<file path="src/rtl/mem_arbiter.sv">
// Round-robin arbiter sharing one memory data port between master 0 (CPU) and
// master 1 (loader/debug); one transaction in flight, req/ack handshake per master.
module mem_arbiter #(
  parameter int ADDR_W       = 32,
  parameter int DATA_W       = 32,
  parameter int READ_LATENCY = 1
) (
  input  logic              clock,
  input  logic              reset,
  input  logic              m0_req,
  input  logic              m0_rw,
  input  logic [ADDR_W-1:0] m0_addr,
  input  logic [DATA_W-1:0] m0_wdata,
  output logic              m0_ack,
  output logic [DATA_W-1:0] m0_rdata,
  input  logic              m1_req,
  input  logic              m1_rw,
  input  logic [ADDR_W-1:0] m1_addr,
  input  logic [DATA_W-1:0] m1_wdata,
  output logic              m1_ack,
  output logic [DATA_W-1:0] m1_rdata,
  output logic              mem_rw,
  output logic [ADDR_W-1:0] mem_aout,
  output logic [DATA_W-1:0] mem_dout,
  input  logic [DATA_W-1:0] mem_din,
  output logic              busy,
  output logic              grant
);

  typedef enum logic [1:0] {
    IDLE   = 2'd0,
    ACCESS = 2'd1,
    DONE   = 2'd2
  } state_t;

  state_t            state_q, state_d;
  logic              rw_q, rw_d;
  logic [2:0]        cnt_q, cnt_d;
  logic              rr_q, rr_d;
  logic              grant_q, grant_d;
  logic              busy_q, busy_d;
  logic              mem_rw_q, mem_rw_d;
  logic [ADDR_W-1:0] mem_aout_q, mem_aout_d;
  logic [DATA_W-1:0] mem_dout_q, mem_dout_d;
  logic              m0_ack_q, m0_ack_d;
  logic              m1_ack_q, m1_ack_d;
  logic [DATA_W-1:0] m0_rdata_q, m0_rdata_d;
  logic [DATA_W-1:0] m1_rdata_q, m1_rdata_d;
  logic              win;
  logic              finish;

  always_comb begin
    state_d    = state_q;
    rw_d       = rw_q;
    cnt_d      = cnt_q;
    rr_d       = rr_q;
    grant_d    = grant_q;
    mem_aout_d = mem_aout_q;
    mem_dout_d = mem_dout_q;
    m0_rdata_d = m0_rdata_q;
    m1_rdata_d = m1_rdata_q;
    mem_rw_d   = 1'b0;
    m0_ack_d   = 1'b0;
    m1_ack_d   = 1'b0;
    win        = 1'b0;
    finish     = 1'b0;

    case (state_q)
      IDLE: begin
        // rr_q holds the last winner; on a tie the other master is served
        win = (m0_req && m1_req) ? ~rr_q : m1_req;
        if (m0_req || m1_req) begin
          grant_d    = win;
          rr_d       = win;
          rw_d       = win ? m1_rw : m0_rw;
          mem_rw_d   = win ? m1_rw : m0_rw;
          mem_aout_d = win ? m1_addr : m0_addr;
          mem_dout_d = win ? m1_wdata : m0_wdata;
          cnt_d      = 3'(READ_LATENCY);
          state_d    = ACCESS;
        end
      end
      ACCESS: begin
        finish = rw_q || (cnt_q == 3'd0);
        if (finish) begin
          state_d = DONE;
          if (grant_q) begin
            m1_ack_d   = 1'b1;
            m1_rdata_d = rw_q ? '0 : mem_din;
          end else begin
            m0_ack_d   = 1'b1;
            m0_rdata_d = rw_q ? '0 : mem_din;
          end
        end else begin
          cnt_d = cnt_q - 3'd1;
        end
      end
      DONE:    state_d = IDLE;
      default: state_d = IDLE;
    endcase

    busy_d = (state_d != IDLE);
  end

  // rr_q resets to 1 so that master 0 wins the first tie
  always_ff @(posedge clock or negedge reset) begin
    if (!reset) begin
      state_q    <= IDLE;
      rw_q       <= 1'b0;
      cnt_q      <= 3'd0;
      rr_q       <= 1'b1;
      grant_q    <= 1'b0;
      busy_q     <= 1'b0;
      mem_rw_q   <= 1'b0;
      mem_aout_q <= '0;
      mem_dout_q <= '0;
      m0_ack_q   <= 1'b0;
      m1_ack_q   <= 1'b0;
      m0_rdata_q <= '0;
      m1_rdata_q <= '0;
    end else begin
      state_q    <= state_d;
      rw_q       <= rw_d;
      cnt_q      <= cnt_d;
      rr_q       <= rr_d;
      grant_q    <= grant_d;
      busy_q     <= busy_d;
      mem_rw_q   <= mem_rw_d;
      mem_aout_q <= mem_aout_d;
      mem_dout_q <= mem_dout_d;
      m0_ack_q   <= m0_ack_d;
      m1_ack_q   <= m1_ack_d;
      m0_rdata_q <= m0_rdata_d;
      m1_rdata_q <= m1_rdata_d;
    end
  end

  assign m0_ack   = m0_ack_q;
  assign m1_ack   = m1_ack_q;
  assign m0_rdata = m0_rdata_q;
  assign m1_rdata = m1_rdata_q;
  assign mem_rw   = mem_rw_q;
  assign mem_aout = mem_aout_q;
  assign mem_dout = mem_dout_q;
  assign busy     = busy_q;
  assign grant    = grant_q;

endmodule

</file>
<file path="config.mk">
export PLATFORM = ihp-sg13g2
export DESIGN_NAME = mem_arbiter
export DESIGN_NICKNAME = d
export VERILOG_FILES = /design/src/rtl/mem_arbiter.sv
export SDC_FILE = /design/constraint.sdc
export NUM_CORES = 1
export LEC_CHECK = 0
export BUFFER_PORTS_ARGS = -buffer_cell sg13g2_buf_2
export CAP_MARGIN = 20
export CORE_ASPECT_RATIO = 0.75
export CORE_MARGIN = 25
export CORE_UTILIZATION = 35
export CTS_CLUSTER_DIAMETER = 120
export DETAILED_ROUTE_END_ITERATION = 8
export SLEW_MARGIN = 20
export SYNTH_ARGS = -nofsm -noshare
export SYNTH_HDL_FRONTEND = slang
export SYNTH_SLANG_ARGS = --single-unit
</file>
<file path="constraint.sdc">
create_clock -name clock -period 0.9 [get_ports clock]
set_clock_uncertainty 0.1 [all_clocks]
set_input_delay 0.09 -clock clock [delete_from_list [all_inputs] [get_ports clock]]
set_output_delay 0.09 -clock clock [all_outputs]
set_load 0.01 [all_outputs]
</file>
* Word level (Yosys, flattened, before mapping)
Index checks and enable logic that the tools add are counted.
** Storage, ports and cells
- Flip-flop bits (word level) :: 140
- Word-level logic and storage cells :: 49
** Operators by class
- $add $sub $neg :: 1
- Eq/ne operators :: 3
- Muxes and demuxes :: 19
- Bitwise operators :: 2
- Reduce and logical (&&, ||, !) cells :: 11
** Operators with widths (count)
- 2-to-1 mux 32 bit :: 3
- 2-to-1 mux 1 bit :: 10
- AND reduction 3 bit :: 3
- 2-to-1 mux 3 bit :: 2
- case mux 3 bit (2 select lines) :: 1
- 2-to-1 mux 2 bit :: 2
- inequality test 2 bit (second input constant) :: 2
- case mux 2 bit (2 select lines) :: 1
- nonzero test 2 bit :: 2
- zero test 3 bit :: 1
- subtractor 3 x 1 -> 3 bit (second input constant) :: 1
- equality test 2 x 1 -> 1 bit (second input constant) :: 1
- zero test 2 bit :: 1
- logical OR 1 bit :: 2
- inverter 1 bit :: 2
- AND reduction 2 bit :: 1
- logical AND 1 bit :: 1

* Depth between registers and ports, before layout
Gate-level depths: netlist of the first run.
- Word-level depth :: 5
- Depth in mapped cells :: 7
- Depth with buffers taken out :: 3

* Worst setup path before layout of the first run
No wires, ideal clock.
- Path kind :: flip-flop to flip-flop
- Start :: reg grant_q, in the netlist grant
- End :: reg m1_rdata_q[25], in the netlist m1_rdata[25]
- Arrival time :: 0.813 ns
- Required time :: 0.673 ns
- Slack :: -0.140 ns
- Stages on the path, launching flop included :: 8
- Path buffers :: 4
- Clock period less this slack :: 1.040 ns
- Path through :: dfrbpq_1 buf_8 nand3b_1 buf_4 or2_1 buf_8 buf_16 o21ai_1
** Between the ends
- Longest elaborated chain between the ends :: 1
** Ends and longest elaborated chain
- from (decl) :: line 40 : logic grant_q, grant_d;
- from (signal assigned) :: line 126 : grant_q <= grant_d;
- AND reduction 3 bit (no source line)
- to (signal assigned) :: line 134 : m1_rdata_q <= m1_rdata_d;
- to (decl) :: line 48 : logic [DATA_W-1:0] m1_rdata_q, m1_rdata_d;
Every way passes these cells.
A chain may end at the register's enable or synchronous reset.

* Final worst setup path of the first run
- Start :: reg cnt_q[1]
- End :: reg m0_rdata_q[7], in the netlist m0_rdata[7]
** Between the ends
- Longest elaborated chain between the ends :: 3
** Ends and longest elaborated chain
- from (decl) :: line 38 : logic [2:0] cnt_q, cnt_d;
- from (signal assigned) :: line 124 : cnt_q <= cnt_d;
- zero test 3 bit :: line 84 : finish = rw_q || (cnt_q == 3'd0);
- logical OR 1 bit :: line 84
- AND reduction 3 bit (no source line)
- to (signal assigned) :: line 133 : m0_rdata_q <= m0_rdata_d;
- to (decl) :: line 47 : logic [DATA_W-1:0] m0_rdata_q, m0_rdata_d;
Every way passes these cells.

==> flow_summary_export.csv, run 1 <==
group,metric,value,unit
setup_path,rr_startpoint,"cnt_q[1]",
finish,layout.nets,1660,
setup_path,cp.required,1040,ps
finish,antenna_cells,0,
clock_network,clk_pin_slew,30,ps
pwr,powerDensity,1570,nW/um^2
floorplanning,die_w,277,um
drt,wirelength,52.6,mm
finish,post-route-util,66.4,%
setup_path,regToRegSetupSlack,-190,ps
timing,fin_ws,-194,ps
placement,dp_hpwl,35.0,mm
yosys,syn_area,13500,sq um
timing,finalHoldViolCount,0,
global_route,grt_start_max_net_pins,17,
drt,firstDrtPassIters,5,
timing,whs,23.5,ps
finish,area_growth,84.6,%
drt,ant_nets,0,
timing,max_freq,914,MHz
drt,routedWlPerCell,35.0,um
drt,dr_wl_metal4,3.60,mm
clock_network,cts_sinks,140,
clock_network,cts_buffer_depth,3,
setup_path,critPathArrivalTime,1230,ps
setup_path,cp-endpoint,"m0_rdata[7]",
setup_path,worstSetupStartpointType,"flip-flop",
timing,grt_setup_unrepaired,"true",
finish,drive_gt1_share,41.2,%
status,violations,"max-fanout violations, negative setup slack",
setup_path,cp-startpoint,"cnt_q[1]",
timing,report.final.slew_viol_count,0,
timing,drv_fanout,1,
hold_path,min_path_type,"in -> reg",
floorplanning,std_cell_rows,44,
setup_path,crit_type,"reg -> reg",
yosys,synth_cell_type_count,27,
floorplanning,core_area,37700,sq um
setup_path,rr_worst_depth,5,
status,outcome,"complete, but fails checks",
drt,wl_metal2,27.3,mm
timing,setup_viol,135,
floorplanning,die_h,220,um
placement,portBuffers,298,
placement,place_congestion,0.605,
clock_network,clkLatencyLatePin,370,ps
timing,period_minus_slack,1090,ps
yosys,ys_warn_count,1,
yosys,synth_nets,964,
finish,design_area,25000,sq um
timing,relSlewSlack,89.8,%
drt,route.metal3.wl,21.6,mm
global_route,grt_util_all_layers,10.7,%
global_route,antenna_found_initial,0,
yosys,syn_inst,798,
timing,worst_slew_pin_slew,256,ps
setup_path,critPathCaptureType,"flip-flop",
floorplanning,die_area,61100,sq um
pwr,p_leak,1.12,uW
drt,drtIter0Drc,781,
timing,fin_crit_sh,122,%
setup_path,timing.rr.end,"m0_rdata[7]",
drt,vias_per_cell,6.44,
setup_path,cp_max_fo,6,
floorplanning,taps,0,
global_route,first_global_vias,9422,
pwr,ir_drop,30.8,mV
job,cap_viol_max_count,0,
yosys,ys_seq_elements,140,
placement,dpl_cell_area,18100,sq um
floorplanning,num_io_pins,299,
global_route,grt-ovfl-total,0,
finish,fill_cells,1653,
clock_network,cts_tree,"built",
global_route,grt_pass1_wl,74.2,mm
drt,drc,0,
floorplanning,initial_core_util,36.0,%
clock_network,clock-root-buffer,"buf_8",
drt,vias,9694,
drt,top_layer,"Metal5",
clock_network,ctsHtreeMaxLevel,5,
yosys,yosysSeqAreaShare,50.6,%
yosys,syn_area_per_cell,17.0,sq um
clock_network,cts_buffers,49,
## kinds of logic after synthesis
| group | share of synthesized area (%) |
|---|---|
| buffers and inverters | 9.00 |
| flip-flops | 50.6 |
| AND/OR/NAND/NOR | 25.2 |
| AO/OA/AOI/OAI | 15.1 |
## sequential cells by signal, indices dropped and copies added (netlist names)
name,flops
rr_q,1
cnt_q,3
mem_dout,32
m0_rdata,32
m1_ack,1
state_q,2
m0_ack,1
grant,1
busy,1
m1_rdata,32
rw_q,1
mem_aout,32
mem_rw,1
## worst min-delay path by stage
stage,slack [ps],endpoint,cells past startpoint,start
after floorplan,90,busy,0,reset
after global placement,180,mem_dout[29],3,m1_wdata[29]
after detailed placement,180,mem_dout[31],3,m1_wdata[31]
after CTS,2,grant,5,m1_req
after global routing,20,grant,5,m1_req
final,20,grant,5,m1_req
## layer usage
layer / vias up / GRT usage, %
Metal1: 4519 / -
Metal2: 4620 / 27.4
Metal3: 544 / 15.9
Metal4: 11 / 0.638
Metal5: - / 0
## Yosys cell counts
master    count  area, sq um
or2_1         4         36.3
nand2b_1      1         9.07
nor2_2        2         21.8
dfrbpq_1    140         6860
buf_1        36          261
buf_16        3          136
nor2_1        5         36.3
nand4_1     132         1440
a221oi_1     34          494
or3_1         1         12.7
buf_8        11          259
nand3_1      69          626
nor2b_2       1         12.7
inv_1         2         10.9
inv_4         1         10.9
nand2_1      38          276
nand3b_1      3         38.1
nand2_2       1         10.9
buf_2        34          308
buf_4        16          232
and2_1       32          290
nor3_1        2         18.1
nor2b_1      64          581
nand2b_2      1         14.5
o21ai_1     131         1190
a21oi_1       1         9.07
a22oi_1      33          358
## report_power, final
| group | total (uW) | switching [uW] | internal (uW) |
|---|---|---|---|
| sequential | 13500 | 1280 | 12200 |
| clock | 7700 | 2380 | 5320 |
| combinational | 18200 | 7600 | 10600 |
## final cells by class
class,count,area [sq um],share of cell area [%]
Sequential cell,140,7010,28.0
Multi-Input combinational cell,555,5500,22.0
Clock buffer,50,1510,6.04
Timing Repair Buffer,745,10900,43.6
Clock inverter,12,65.3,0.261
Inverter,3,29.0,0.116
## critical path: stages (launching register included)
cell,delay [ps]
dfrbpq_2,190
or3_1,200
buf_4,120
buf_4,90
a221oi_1,180
o21ai_1,100
## stage by stage
stage                     TNS (ps)  instances  total power (uW)  setup WS [ps]
after global routing        -22620       1505             40900           -238
after global placement      -12250       1229             25400           -146
final                       -15500       1505             39300           -194
after floorplan              -5430        798             19700           -110
after CTS                   -13930       1473             36600           -146
after detailed placement    -16560       1232             25700           -222
## layout by cell type (no fill, tap or decap)
| cell | instances |
|---|---|
| buf_2 | 288 |
| dlygate4sd3_1 | 165 |
| buf_8 | 148 |
| nand4_1 | 132 |
| o21ai_1 | 131 |
| buf_1 | 108 |
| dfrbpq_2 | 85 |
| nand3_1 | 69 |
| nor2b_1 | 64 |
| dfrbpq_1 | 55 |
| buf_16 | 51 |
| nand2_1 | 36 |
| buf_4 | 35 |
| a221oi_1 | 34 |
| a22oi_1 | 33 |
| and2_1 | 32 |
| inv_1 | 14 |
| nor2_1 | 4 |
| nor2_2 | 3 |
| nand2_2 | 3 |
| nand3b_1 | 3 |
| or2_1 | 2 |
| or2_2 | 2 |
| nand2b_1 | 1 |
| inv_8 | 1 |
| nor2b_2 | 1 |
| or3_1 | 1 |
| nor3_2 | 1 |
| nor3_1 | 1 |
| nand2b_2 | 1 |
| a21oi_2 | 1 |
## timing repair
item | CTS | global route
pin swaps | 128 | 75
hold buffers | 165 | 0
hold endpoints to repair | 150 | 0
endpoints found under the setup margin | 153 | 216
setup buffers | 15 | 35
gates cloned | 0 | 0
gates resized for setup | 117 | 145
Power figures use the tool's default switching activity.
==> inputs of run 2 (changes only) <==
--- a/config.mk
+++ b/config.mk
@@ -8,10 +8,10 @@
 export BUFFER_PORTS_ARGS = -buffer_cell sg13g2_buf_2
 export CAP_MARGIN = 20
 export CORE_ASPECT_RATIO = 0.75
-export CORE_MARGIN = 25
 export CORE_UTILIZATION = 35
 export CTS_CLUSTER_DIAMETER = 120
 export DETAILED_ROUTE_END_ITERATION = 8
+export RECOVER_POWER = 25
 export SLEW_MARGIN = 20
 export SYNTH_ARGS = -nofsm -noshare
 export SYNTH_HDL_FRONTEND = slang
==> flow_summary_export.csv, run 2 (same netlist as run 1, synthesis figures left out) <==
group,metric,value,unit
global_route,grt-ovfl-total,0,
clock_network,clk_pin_slew,30,ps
floorplanning,die_w,262,um
drt,vias,9561,
finish,layout_common_cells,"buf_2, dlygate4sd3_1, buf_8, nand4_1, o21ai_1",
timing,grt_setup_unrepaired,"true",
job,cap_viol_max_count,0,
finish,layout.nets,1652,
finish,post-route-util,66.7,%
setup_path,cpLargestDelayFamily,"buffers and inverters",
timing,period_minus_slack,1100,ps
finish,antenna_cells,0,
pwr,p_leak,1.11,uW
clock_network,clock-root-buffer,"buf_8",
drt,routedWlPerCell,33.1,um
clock_network,cts_buffers,49,
timing,max_freq,909,MHz
drt,wirelength,49.5,mm
drt,vias_per_cell,6.39,
global_route,first_global_vias,9398,
floorplanning,std_cell_rows,44,
placement,dp_hpwl,32.7,mm
timing,setup_viol,236,
setup_path,cp.required,1050,ps
setup_path,timing.rr.end,"m1_rdata[2]",
status,outcome,"complete, but fails checks",
setup_path,worstSetupStartpointType,"flip-flop",
pwr,p_total,39800,uW
timing,worst_slew_pin_slew,298,ps
finish,layout_commonest_cell,"buf_2",
floorplanning,die_h,205,um
global_route,grt_util_all_layers,11.6,%
drt,ant_nets,0,
placement,portBuffers,298,
timing,drv_fanout,1,
floorplanning,initial_core_util,36.0,%
timing,relSlewSlack,88.1,%
placement,post-place-ws,-222,ps
pwr,powerDensity,1580,nW/um^2
floorplanning,core_area,37700,sq um
floorplanning,taps,0,
timing,finalHoldViolCount,0,
global_route,antenna_found_initial,0,
pwr,ir_drop,41.6,mV
setup_path,rr_startpoint,"cnt_q[0]",
finish,drive_gt1_share,42.3,%
setup_path,regToRegSetupSlack,-200,ps
setup_path,critPathCaptureType,"flip-flop",
global_route,grt_start_max_net_pins,17,
hold_path,min_path_type,"in -> reg",
global_route,grt_pass1_wl,71.7,mm
timing,fin_crit_sh,122,%
clock_network,clkLatencyLatePin,370,ps
setup_path,slowest_stage,"or3_1",
hold_path,hold_depth,4,
floorplanning,die_area,53800,sq um
hold_path,hold_end,"mem_dout[13]",
drt,firstDrtPassIters,5,
placement,place_congestion,0.551,
drt,drtIter0Drc,920,
floorplanning,num_io_pins,299,
status,violations,"max-fanout violations, negative setup slack",
timing,fin_ws,-200,ps
setup_path,crit_type,"reg -> reg",
timing,report.final.slew_viol_count,0,
setup_path,crit_chain,"or3_1 -> buf_8 -> buf_4 -> buf_1 -> a22oi_1 -> o21ai_1",
setup_path,cp_num_buf_inv,3,
finish,area_growth,85.4,%
setup_path,rr_worst_depth,6,
hold_path,min_from,"m0_req",
setup_path,critPathArrivalTime,1250,ps
clock_network,ctsHtreeMaxLevel,5,
clock_network,cts_sinks,140,
drt,drc,0,
setup_path,max_stage_delay,220,ps
clock_network,cts_buffer_depth,3,
clock_network,cts_tree,"built",
setup_path,cp_max_fo,8,
==> run 2: how the worst max path moves through the flow <==
stage | slack [ps] | start | end | depth (start not counted)
finish | -200 | cnt_q[0] | m1_rdata[2] | 6
global route | -270 | state_q[1] | m1_rdata[6] | 5
CTS | -180 | state_q[1] | m1_rdata[26] | 5
detailed placement | -220 | m0_req | mem_aout[17] | 7
global placement | -140 | state_q[1] | m1_rdata[22] | 5
floorplan | -110 | grant | m1_rdata[25] | 7
==> run 2: through the flow <==
stage               cells  setup TNS (ps)  cell area, sq um  hold slack [ps]
global route         1496          -39050             25100             25.9
CTS                  1471          -15710             24000             1.09
floorplan             798           -5430             13700             87.0
detailed placement   1224          -15920             18000              189
finish               1496          -24400             25100             37.5
global placement     1223          -12310             18000              186
==> run 2: final cells by class <==
cell class,instances,area [sq um]
flip-flops and latches,140,7010
multi-input cells,555,5510
fillers,1668,12600
clock buffers,49,1500
repair buffers,737,11000
clock inverters,12,65.3
inverters,3,21.8
==> run 2: worst register-to-register path: stages (launching register included) <==
cell	delay (ps)
dfrbpq_2	180
or3_1	220
buf_8	140
buf_4	110
buf_1	80
a22oi_1	90
o21ai_1	60
==> run 2: metal layers <==
| metal | wire length, um | global-route usage, % |
|---|---|---|
| Metal2 | 25100 | 29.0 |
| Metal3 | 20500 | 17.4 |
| Metal4 | 3900 | 1.25 |
| Metal5 | 16 | 0.0128 |
==> run 2: timing repair <==
item	in CTS	in global routing
setup buffers	21	32
setup endpoints to repair	161	208
gates resized for setup	154	129
hold endpoints to repair	135	0
hold buffers	166	0
pin swaps	186	77
==> run 2: power breakdown <==
| part | internal, uW | switching [uW] | total (uW) |
|---|---|---|---|
| Sequential | 12200 | 1230 | 13400 |
| Combinational | 11200 | 7570 | 18700 |
| Clock | 5310 | 2370 | 7670 |
| Total | 28600 | 11200 | 39800 |
